--- src/rtl/face_turn_driver.sv ---
// Face quarter-turn executor: decodes a move code, enables one stepper
// driver, emits a fixed step train, settles, then pulses move_done.
module face_turn_driver #(
  parameter int STEPS_PER_TURN     = 50,
  parameter int STEP_HIGH_CYCLES   = 50,
  parameter int STEP_PERIOD_CYCLES = 25000,
  parameter int DIR_SETUP_CYCLES   = 25,
  parameter int SETTLE_CYCLES      = 250000
) (
  input  logic       clock,
  input  logic       reset_n,
  input  logic [3:0] next_move,
  input  logic       move_start,
  output logic       move_done,
  output logic       busy,
  output logic       dir_pin,
  output logic       step_pin,
  output logic [5:0] en_pins
);

  localparam int LOW_CYCLES = STEP_PERIOD_CYCLES - STEP_HIGH_CYCLES;
  localparam int M0 = (DIR_SETUP_CYCLES > STEP_HIGH_CYCLES)
                    ? DIR_SETUP_CYCLES : STEP_HIGH_CYCLES;
  localparam int M1 = (M0 > LOW_CYCLES) ? M0 : LOW_CYCLES;
  localparam int MAXC = (M1 > SETTLE_CYCLES) ? M1 : SETTLE_CYCLES;
  localparam int TW = (MAXC < 2) ? 1 : $clog2(MAXC + 1);
  localparam int SW = (STEPS_PER_TURN < 2) ? 1 : $clog2(STEPS_PER_TURN + 1);

  localparam logic [TW-1:0] SETUP_LAST  = TW'(DIR_SETUP_CYCLES - 1);
  localparam logic [TW-1:0] HIGH_LAST   = TW'(STEP_HIGH_CYCLES - 1);
  localparam logic [TW-1:0] LOW_LAST    = TW'(LOW_CYCLES - 1);
  localparam logic [TW-1:0] SETTLE_LAST = TW'(SETTLE_CYCLES - 1);
  localparam logic [SW-1:0] STEPS_L     = SW'(STEPS_PER_TURN);

  typedef enum logic [2:0] {
    IDLE, ENABLE, STEP_HIGH, STEP_LOW, SETTLE, DONE
  } state_t;

  state_t        state, state_d;
  logic [TW-1:0] timer, timer_d;
  logic [SW-1:0] steps, steps_d, steps_inc;
  logic          start_q;
  logic          start_edge, code_ok;
  logic          done_d, busy_d, dir_d, step_d;
  logic [5:0]    en_d;

  assign start_edge = move_start & ~start_q;
  assign code_ok    = (next_move[3:1] != 3'd0) && (next_move[3:1] != 3'd7);
  assign steps_inc  = steps + 1'b1;

  always_ff @(posedge clock or negedge reset_n) begin
    if (!reset_n) begin
      state     <= IDLE;
      timer     <= '0;
      steps     <= '0;
      start_q   <= 1'b0;
      move_done <= 1'b0;
      busy      <= 1'b0;
      dir_pin   <= 1'b0;
      step_pin  <= 1'b0;
      en_pins   <= 6'b111111;
    end else begin
      state     <= state_d;
      timer     <= timer_d;
      steps     <= steps_d;
      start_q   <= move_start;
      move_done <= done_d;
      busy      <= busy_d;
      dir_pin   <= dir_d;
      step_pin  <= step_d;
      en_pins   <= en_d;
    end
  end

  always_comb begin
    state_d = state;
    timer_d = timer + 1'b1;
    steps_d = steps;
    done_d  = 1'b0;
    busy_d  = busy;
    dir_d   = dir_pin;
    step_d  = step_pin;
    en_d    = en_pins;
    unique case (state)
      IDLE: begin
        timer_d = '0;
        if (start_edge) begin
          busy_d = 1'b1;
          if (code_ok) begin
            state_d = ENABLE;
            steps_d = '0;
            dir_d   = ~next_move[0];
            en_d    = ~(6'b000001 << (next_move[3:1] - 3'd1));
          end else begin
            state_d = DONE;
          end
        end
      end
      ENABLE: begin
        if (timer == SETUP_LAST) begin
          state_d = STEP_HIGH;
          timer_d = '0;
          step_d  = 1'b1;
        end
      end
      STEP_HIGH: begin
        if (timer == HIGH_LAST) begin
          state_d = STEP_LOW;
          timer_d = '0;
          step_d  = 1'b0;
        end
      end
      STEP_LOW: begin
        if (timer == LOW_LAST) begin
          timer_d = '0;
          steps_d = steps_inc;
          if (steps_inc == STEPS_L) begin
            state_d = SETTLE;
          end else begin
            state_d = STEP_HIGH;
            step_d  = 1'b1;
          end
        end
      end
      SETTLE: begin
        if (timer == SETTLE_LAST) begin
          state_d = DONE;
          timer_d = '0;
          en_d    = 6'b111111;
          done_d  = 1'b1;
        end
      end
      DONE: begin
        // invalid codes arrive here with done low and pulse it one cycle later
        timer_d = '0;
        if (move_done) begin
          state_d = IDLE;
          busy_d  = 1'b0;
        end else begin
          done_d  = 1'b1;
        end
      end
      default: begin
        state_d = IDLE;
        timer_d = '0;
      end
    endcase
  end

endmodule

--- config.mk ---
export PLATFORM = ihp-sg13g2
export DESIGN_NAME = face_turn_driver
export DESIGN_NICKNAME = d
export VERILOG_FILES = /design/src/rtl/face_turn_driver.sv
export SDC_FILE = /design/constraint.sdc
export NUM_CORES = 1
export LEC_CHECK = 0
export ABC_CLOCK_PERIOD_IN_PS = 2700
export BUFFER_PORTS_ARGS = -buffer_cell sg13g2_buf_1
export CAP_MARGIN = 20
export CELL_PAD_IN_SITES_DETAIL_PLACEMENT = 2
export CELL_PAD_IN_SITES_GLOBAL_PLACEMENT = 2
export CORE_ASPECT_RATIO = 2
export CORE_UTILIZATION = 43
export CTS_BUF_LIST = sg13g2_buf_16
export CTS_CLUSTER_DIAMETER = 150
export DETAILED_ROUTE_END_ITERATION = 8
export PLACE_DENSITY_LB_ADDON = 0.3
export REMOVE_ABC_BUFFERS = 1
export SYNTH_ARGS = -nofsm -noshare
export SYNTH_HDL_FRONTEND = slang
export SYNTH_SLANG_ARGS = --single-unit
--- constraint.sdc ---
create_clock -name clock -period 2.7 [get_ports clock]
set_input_delay 0.27 -clock clock [delete_from_list [all_inputs] [get_ports clock]]
set_output_delay 0.27 -clock clock [all_outputs]
set_load 0.02 [all_outputs]
==> results.yml, run 1 <==
global_routing:
  grt_overflow: 0
  grt_pass1_vias: 1907
  grt_start_max_net_pins: 9
  grt_pass1_wl_um: 13100
  antenna_found_initial: 0
  grt.total_usage_pct: 7.09
timing:
  setup_tns_ns: 0
  setup_viol: 0
  rsz0062_at_grt: "no"
  drv_fanout: 0
  skew_ns: 0.00209
  final_hold_viol_count: 0
  period_share_pct: 56.8
  maxSlewViolCount: 0
  fmax_mhz: 652
  worst_slew_pin_slew_ns: 0.329
  relSlewSlack_pct: 86.9
  finalWorstSetupSlack_ns: 1.17
  min_period_ns: 1.53
setup_path:
  worstReg2RegEnd: "steps[5]"
  rr_startpoint: "timer[3]"
  critPathKind: "register to register"
  critPathLaunchType: "register"
  path_max_fanout: 5
  critical_path_arrival_ns: 1.58
  critPathRequiredTime_ns: 2.74
  r2r_cells: 6
  ff2ff_setup_slack_ns: 1.17
  endpoint_kind: "register"
yosys:
  ys_types: 29
  syn_area_per_cell_um2: 16.0
  synth_seq_cells: 38
  yosys_warnings: 1
  syn_inst: 242
  yosysSeqAreaShare_pct: 48.1
  syn_area_mm2: 0.00387
routing:
  routed_wl_um: 8150
  initialDrtViolationCount: 119
  metal2Wirelength_um: 5470
  wl_per_cell_um: 29.8
  route.detailed.drc: 0
  wl_metal4_um: 240
  first_pass_iters: 4
  routed-wl-metal3_um: 2450
  post_drt_via_cell_ratio: 6.76
  postRouteAntennaNets: 0
  num_vias: 1851
die:
  dieArea_mm2: 0.0173
  taps: 0
  design.core.area_mm2: 0.00883
  start_util_pct: 43.9
  die_x_um: 102
  die_y_um: 169
  ios: 17
  rows: 35
clock_network:
  cts-buffers-inserted: 9
  cts-root-buf: "buf_16"
  ctsResizeCount: 0
  clockBufferDepth: 2
  holdBufCountCts: 0
  cts_setup_buffers: 0
  cts.sinks: 38
  htreeDepth: 3
  clk_pin_slew_worst_paths_ns: 0.02
  clk_latency_ns: 0.16
  tritoncts: "built"
run:
  max_cap_viol_count: 0
layout:
  utilization_pct: 50.2
  fill_cells: 582
  antenna_cells: 0
  synthToLayoutAreaGrowth_pct: 14.3
  instances_no_fill: 274
  drive_gt1_share_pct: 5.47
  fin_nets: 281
power_and_ir_drop:
  total_power_mw: 1.43
  vdd_ir_drop_max_v: 0.00270
  power_density_mw_per_mm2: 323
  leakage_nw: 288
hold_path:
  worstHoldEndpoint: "start_q"
  holdPathStages: 1
  hp-class: "input pin to register"
  hold_path_startpoint: "move_start"
placement:
  gp_congestion: 0.475
  port_buffers: 16
  post-place-ws_ns: 1.19
  dp.cells: 263
  dp_hpwl_um: 6400
run_status:
  status: "finished, final reports clean"
-- flip-flops by register name (all words and copies together) (netlist names) --
signal     count
busy           1
step_pin       1
en_pins        6
steps          6
start_q        1
move_done      1
dir_pin        1
timer         18
state          3
-- stage by stage --
stage | area [um^2] | hold WS [ns]
finish | 4430 | 0.230
detailed placement | 4010 | 0.276
CTS | 4430 | 0.220
global route | 4430 | 0.226
global placement | 4010 | 0.270
floorplan | 3820 | 0.284
-- cells in the mapped netlist --
| master | count | area, um^2 |
|---|---|---|
| mux2_1 | 5 | 90.7 |
| buf_2 | 1 | 9.07 |
| a21o_1 | 3 | 38.1 |
| nor2b_1 | 3 | 27.2 |
| nor4_2 | 3 | 65.3 |
| nor2_2 | 1 | 10.9 |
| nor4_1 | 3 | 32.7 |
| nor3_1 | 10 | 90.7 |
| xor2_1 | 11 | 160 |
| and4_2 | 1 | 16.3 |
| nor3_2 | 1 | 16.3 |
| or4_1 | 6 | 87.1 |
| nand2b_1 | 8 | 72.6 |
| a22oi_1 | 1 | 10.8 |
| a21oi_1 | 8 | 72.6 |
| inv_1 | 16 | 87.1 |
| or3_1 | 2 | 25.4 |
| and2_1 | 11 | 99.8 |
| xnor2_1 | 11 | 160 |
| nor2_1 | 32 | 232 |
| and4_1 | 1 | 14.5 |
| buf_8 | 1 | 23.6 |
| nand4_1 | 10 | 109 |
| or2_1 | 2 | 18.1 |
| nand2_1 | 18 | 131 |
| nand3_1 | 12 | 109 |
| o21ai_1 | 20 | 181 |
| dfrbpq_1 | 38 | 1860 |
| buf_1 | 3 | 21.8 |
-- layer usage --
metal	GRT usage (%)	share of wire (%)
Metal2	23.3	67
Metal3	7.49	30
Metal4	0	2.9
Metal5	0	0
-- power breakdown --
group / internal, mW / switching (mW)
clock network: 0.485 / 0.185
registers: 0.740 / 0.000320
logic: 0.00447 / 0.0128
total: 1.23 / 0.198
-- layout by cell type (no fill, tap or decap) --
cell      instances
a21o_1            3
a21oi_1           8
a22oi_1           1
and2_1           11
and4_1            1
and4_2            1
buf_1            26
buf_16            9
dfrbpq_1         38
inv_1            18
mux2_1            5
nand2_1          18
nand2b_1          8
nand3_1          12
nand4_1          10
nor2_1           32
nor2_2            1
nor2b_1           3
nor3_1           10
nor3_2            1
nor4_1            3
nor4_2            3
o21ai_1          20
or2_1             2
or3_1             2
or4_1             6
xnor2_1          11
xor2_1           11
-- worst max-delay path, stage by stage (launching register included) --
cell and delay, ns:
dfrbpq_1 0.24, nor4_2 0.18, nand4_1 0.29, nor4_2 0.30, nand4_1 0.20, xnor2_1 0.10
and2_1 0.10
-- logic make-up after synthesis --
family	Yosys count	share of synthesized area, %
and+or+nand+nor	124	29.9
buffers and inverters	21	3.65
DFF	38	48.1
xor gates and xnor gates	22	8.24
AOI/OAI and AO/OA	32	7.82
muxes	5	2.34
-- how the worst max path moves through the flow --
stage                       startpoint          to  slack, ns
after floorplan               timer[9]    steps[5]       1.47
after global placement        timer[3]    timer[2]       1.18
after detailed placement  next_move[2]  en_pins[4]       1.19
after CTS                     timer[3]    timer[8]       1.17
after global routing          timer[3]    steps[5]       1.02
final                         timer[3]    steps[5]       1.17
-- layout make-up --
type	count	area, um^2	share of cell area, %
Multi-Input combinational cell	183	1870	42.3
Sequential cell	38	1860	42.0
Clock buffer	9	408	9.22
Timing Repair Buffer	26	189	4.26
Inverter	16	87.1	1.97
Clock inverter	2	10.9	0.246
(Power assumes the default switching activity.)
==> run 2: changes to the inputs <==
Settings changed: ABC_AREA set to 1, ABC_CLOCK_PERIOD_IN_PS 2700 to 1250, CORE_UTILIZATION 43 to 34.
Clock period 2.7 ns to 1.25 ns, I/O delays scaled along.
==> run 2 against run 1 <==
  * The run now ends with negative setup slack unresolved
  * Die area grew 12%
  * Sequential power increased to 3.0 times the previous value
  * Non-clock buffer count grew 96
  * Design area rose by 17%
  * Wire length increased by 38%
  * Clock skew up 0.00095 ns
  * Worst hold slack worse by 0.18 ns
  * Largest cell class is now flip-flops and latches
==> results.yml, run 2 <==
run_status:
  status: "complete, but fails checks"
  violations: "negative setup slack"
yosys:
  synth_area_leader_cell: "dfrbpq_1"
  syn_inst: 251
  synth-main-ff-cell: "dfrbpq_1"
  syn_area_mm2: 0.00358
  yosysMostFrequentCell: "nor2_1"
  syn_area_per_cell_um2: 14.3
  yosysSeqAreaShare_pct: 52.0
  yosys_warnings: 1
  yosysTopAreaCellShare_pct: 52.0
  ys_types: 23
  yosys-top-cells-area: "dfrbpq_1, nor2_1, nand2_1"
  synthTopCellsByCount: "nor2_1, inv_1, dfrbpq_1"
  synth_seq_cells: 38
clock_network:
  cts-buffers-inserted: 9
  holdBufCountCts: 0
  cts-root-buf: "buf_16"
  htreeDepth: 3
  cts.sinks: 38
  clockBufferDepth: 2
  clk_pin_slew_worst_paths_ns: 0.02
  clk_latency_ns: 0.16
  tritoncts: "built"
layout:
  regMostFlops: "timer"
  reg.largest.list: "timer (18), en_pins (6), steps (6)"
  synthToLayoutAreaGrowth_pct: 45.2
  fin_nets: 389
  utilization_pct: 50.3
  final_common_cell: "buf_1"
  mostFrequentLayoutCells: "buf_1, dfrbpq_1, inv_1"
  drive_gt1_share_pct: 24.1
  antenna_cells: 0
  largest_register_ff_count: 18
placement:
  gp_congestion: 0.461
  port_buffers: 16
  dp_hpwl_um: 7420
timing:
  relSlewSlack_pct: 87.8
  finalWorstSetupSlack_ns: -0.250
  period_share_pct: 120
  worst_slew_pin_slew_ns: 0.305
  maxSlewViolCount: 0
  fmax_mhz: 667
  min_period_ns: 1.50
  whs_ns: 0.0540
  setup_viol: 31
  drv_fanout: 0
  skew_ns: 0.00303
  rsz0062_at_grt: "yes"
  final_hold_viol_count: 0
power_and_ir_drop:
  p_clk_share_pct: 28.1
  total_power_mw: 5.31
  intPower_mw: 3.75
  power_density_mw_per_mm2: 1020
  power.switching_mw: 1.56
  swShare_pct: 29.4
  leakage_nw: 341
  combPwrFrac_pct: 30.6
  vdd_ir_drop_max_v: 0.00922
  seqPwrFrac_pct: 41.3
global_routing:
  grt.total_usage_pct: 7.58
  antenna_found_initial: 0
  grt_pass1_wl_um: 15400
  grt_overflow: 0
  grt_start_max_net_pins: 9
  grt_pass1_vias: 2223
die:
  die_x_um: 108
  rows: 38
  start_util_pct: 34.6
  ios: 17
  taps: 0
  design.core.area_mm2: 0.0103
  die_y_um: 180
  dieArea_mm2: 0.0194
hold_path:
  hp-class: "input pin to register"
  hold_path_startpoint: "move_start"
setup_path:
  endpoint_kind: "register"
  critPathLaunch: "timer[3]"
  critical_path_arrival_ns: 1.53
  ff2ff_setup_slack_ns: -0.25
  rr_startpoint: "timer[3]"
  critPathKind: "register to register"
  critPathLaunchType: "register"
  critPathRequiredTime_ns: 1.28
  path_max_fanout: 8
routing:
  route.detailed.drc: 0
  postRouteAntennaNets: 0
  routed_wl_um: 11300
  post_drt_via_cell_ratio: 5.88
  num_vias: 2247
  first_pass_iters: 4
  initialDrtViolationCount: 176
  wl_per_cell_um: 29.5
run:
  max_cap_viol_count: 0
[run 2: cell types whose count changed in the layout (fill, tap and decap cells not counted), moves of 9 or more]
cell     change
nand2_2     +18
and2_1       -9
buf_1       +74
inv_1       +16
xor2_1      -11
xnor2_1     -10
nor3_2      +11
buf_2       +18
nor2_2      +10
[run 2: power by group through the flow]
| stage | sequential [mW] | combinational [mW] | clock, mW |
|---|---|---|---|
| floorplan | 2.21 | 0.646 | 0 |
| global placement | 2.17 | 1.26 | 0 |
| detailed placement | 2.18 | 1.30 | 0 |
| CTS | 2.18 | 1.42 | 1.50 |
| global route | 2.21 | 1.79 | 1.55 |
| finish | 2.19 | 1.63 | 1.49 |
[run 2: final cells by class]
cell class / instances / area (um^2)
Timing Repair Buffer: 122 / 974
Fill cell: 701 / 5140
Sequential cell: 38 / 1870
Clock buffer: 9 / 408
Clock inverter: 2 / 10.9
Inverter: 40 / 240
Multi-Input combinational cell: 171 / 1700
[run 2: kinds of logic (layout without fill, tap and decap cells)]
| group | count (synthesis) | after routing | share of synthesized area, % |
|---|---|---|---|
| XOR/XNOR | 1 | 1 | 0.405 |
| AO/OA/AOI/OAI | 25 | 25 | 6.38 |
| AND/OR/NAND/NOR | 145 | 145 | 34.7 |
| flip-flops | 38 | 38 | 52.0 |
| buffers and inverters | 42 | 173 | 6.54 |
[run 2: per-stage QoR]
stage | TNS [ns] | std cells | area, um^2 | worst slack [ns]
floorplan | -0.136 | 249 | 3570 | -0.0669
global placement | -2.08 | 345 | 4290 | -0.135
detailed placement | -3.14 | 345 | 4290 | -0.198
CTS | -0.652 | 368 | 4910 | -0.124
global route | -7.60 | 382 | 5200 | -0.335
finish | -4.78 | 382 | 5200 | -0.250
[run 2: final timing paths]
| kind | endpoint | cells after the start |
|---|---|---|
| worst max-delay path | en_pins[3] | 11 |
| worst min-delay path | start_q | 1 |
| worst max register to register | en_pins[3] | 11 |
| worst min register to register | busy | 2 |
| max in group asynchronous | timer[4] | 3 |
| min in group asynchronous | state[0] | 1 |
[run 2: routing by layer]
metal	up-vias	track usage, %	share of wire (%)	wire length [um]
Metal2	1054	23.1	63	7110
Metal4	3	0.774	8.6	966
Metal1	1116	-	-	-
Metal3	74	7.83	28	3160
Metal5	-	0	0.28	31
[run 2: repair_timing]
action	4_1_cts	5_1_grt
gates cloned	0	0
endpoints found under the hold margin	0	0
setup buffers	15	16
pin swaps	7	14
endpoints found under the setup margin	29	34
gates resized for setup	31	41
[run 2: critical path: stages, from the launching register on]
cell and delay (ns):
dfrbpq_1 0.19, inv_1 0.07, nor3_2 0.14, buf_1 0.11
buf_2 0.08, inv_2 0.04, or4_1 0.24, nand2_2 0.08
and2_2 0.13, buf_8 0.09, nand4_1 0.13, o21ai_1 0.07
==> run 3: changes to the inputs <==
Settings changed: CORE_UTILIZATION 34 to 25.
==> run 3 against run 2 <==
  * The run still ends with negative setup slack unresolved
  * Global-route usage down 1.8 points
  * Clock power about the same
  * Total power down 0.78%
  * Non-clock buffer count down 16
  * Cell count down 4.2%
  * Via count down 8.0%
  * Highest routed layer is now Metal4
  * Critical endpoint is now step_pin
==> results.yml, run 3 (same netlist as run 2, synthesis figures left out) <==
run_status:
  status: "complete, but fails checks"
  violations: "negative setup slack"
timing:
  drv_fanout: 0
  period_share_pct: 112
  skew_ns: 0.00427
  rsz0062_at_grt: "yes"
  setup_viol: 23
  min_period_ns: 1.40
  setup_tns_ns: -1.54
  relSlewSlack_pct: 89.4
  finalWorstSetupSlack_ns: -0.149
  worst_slew_pin_slew_ns: 0.266
  fmax_mhz: 715
  final_hold_viol_count: 0
  whs_ns: 0.0488
  maxSlewViolCount: 0
setup_path:
  cp_cell_sequence: "inv_4 -> buf_8 -> nor3_2 -> nand2_2 -> nor4_2 -> nand2b_2 -> nand2_2 -> a21oi_2 -> nand3_1 -> buf_4 -> o21ai_1"
  endpoint_kind: "register"
  crit_family: "simple AND/OR/NAND/NOR gates"
  path_max_fanout: 3
  critPathMaxStageDelay_ns: 0.20
  critical_path_arrival_ns: 1.44
  cp_slowest_cell: "nor4_2"
  critPathLaunchType: "register"
  critPathRequiredTime_ns: 1.29
  crit_top_cell: "nand2_2"
  critPathKind: "register to register"
  crit_buf_inv: 3
layout:
  antenna_cells: 0
  synthToLayoutAreaGrowth_pct: 42.3
  fill_cells: 1004
  reg.largest.list: "timer (18), en_pins (6), steps (6)"
  largest_register_ff_count: 18
  utilization_pct: 36.5
  fin_nets: 373
  drive_gt1_share_pct: 24.6
  multiInputGateArea_mm2: 0.00167
  final_common_cell: "buf_1"
  seq_area_mm2: 0.00187
  regMostFlops: "timer"
  mostFrequentLayoutCells: "buf_1, inv_1, nor2_1"
  stdcell_area_mm2: 0.00510
  instances_no_fill: 366
die:
  die_y_um: 204
  dieArea_mm2: 0.0244
  ios: 17
  start_util_pct: 25.6
  design.core.area_mm2: 0.0140
  rows: 44
  taps: 0
  die_x_um: 120
routing:
  postRouteAntennaNets: 0
  wl_per_cell_um: 26.6
  post_drt_via_cell_ratio: 5.65
  initialDrtViolationCount: 120
  routed_wl_um: 9750
  num_vias: 2067
  route.detailed.drc: 0
  first_pass_iters: 4
power_and_ir_drop:
  vdd_ir_drop_max_v: 0.00631
  total_power_mw: 5.27
  leakage_nw: 568
  power_density_mw_per_mm2: 1030
clock_network:
  clockBufferDepth: 2
  clk_pin_slew_worst_paths_ns: 0.02
  holdBufCountCts: 0
  tritoncts: "built"
  htreeDepth: 3
  clk_latency_ns: 0.17
  cts.sinks: 38
  cts-buffers-inserted: 9
  cts-root-buf: "buf_16"
placement:
  post-place-ws_ns: -0.330
  dp.cells: 337
  dp_hpwl_um: 7630
  port_buffers: 16
  place_area_mm2: 0.00426
  gp_congestion: 0.483
global_routing:
  grt.total_usage_pct: 5.82
  grt_pass1_vias: 2213
  antenna_found_initial: 0
  grt_start_max_net_pins: 9
  grt_overflow: 0
  grt_pass1_wl_um: 15000
hold_path:
  hp-class: "input pin to register"
run:
  max_cap_viol_count: 0
[run 3: cell count changes in the layout (fill, tap and decap cells not counted), moves of 2 or more]
cell / delta
buf_1: -15
dfrbpq_1: -5
dfrbpq_2: +5
a21oi_1: +3
a21oi_2: -3
buf_2: -3
buf_8: +2
nor2_1: +2
nor2_2: -2
nor3_1: +2
nor3_2: -2
[run 3: cell type report]
class	count	share of cell area, %
sequential	38	36.8
clock inverter	2	0.214
inverter	40	4.84
clock buffer	9	8.01
multi-input combinational	171	32.8
timing repair buffer	106	17.4
[run 3: routing by layer]
metal   wire [um]  track usage [%]  vias to the layer above
Metal1          -                -                     1083
Metal2       6660             18.5                      950
Metal3       2680             5.85                       34
Metal4        413            0.376                        0
Metal5          0                0                        -
[run 3: repair_timing]
item                       4_1_cts  5_1_grt
gates cloned                     0        0
gates resized for setup         44       28
pin swaps                       13       17
setup endpoints to repair       30       32
setup buffers                   20        9
[run 3: final timing paths]
path / start / endpoint / slack (ns) / depth (start not counted)
max: timer[2] / step_pin / -0.15 / 11
min: move_start / start_q / 0.05 / 1
max reg2reg: timer[2] / step_pin / -0.15 / 11
min reg2reg: steps[5] / steps[5] / 0.28 / 2
max in group asynchronous: reset_n / timer[1] / 0.62 / 2
min in group asynchronous: reset_n / busy / 0.33 / 1
[run 3: power by group]
part | switching (mW) | internal, mW | total, mW
registers | 0.107 | 2.08 | 2.19
clock network | 0.422 | 1.05 | 1.47
logic | 0.950 | 0.652 | 1.60
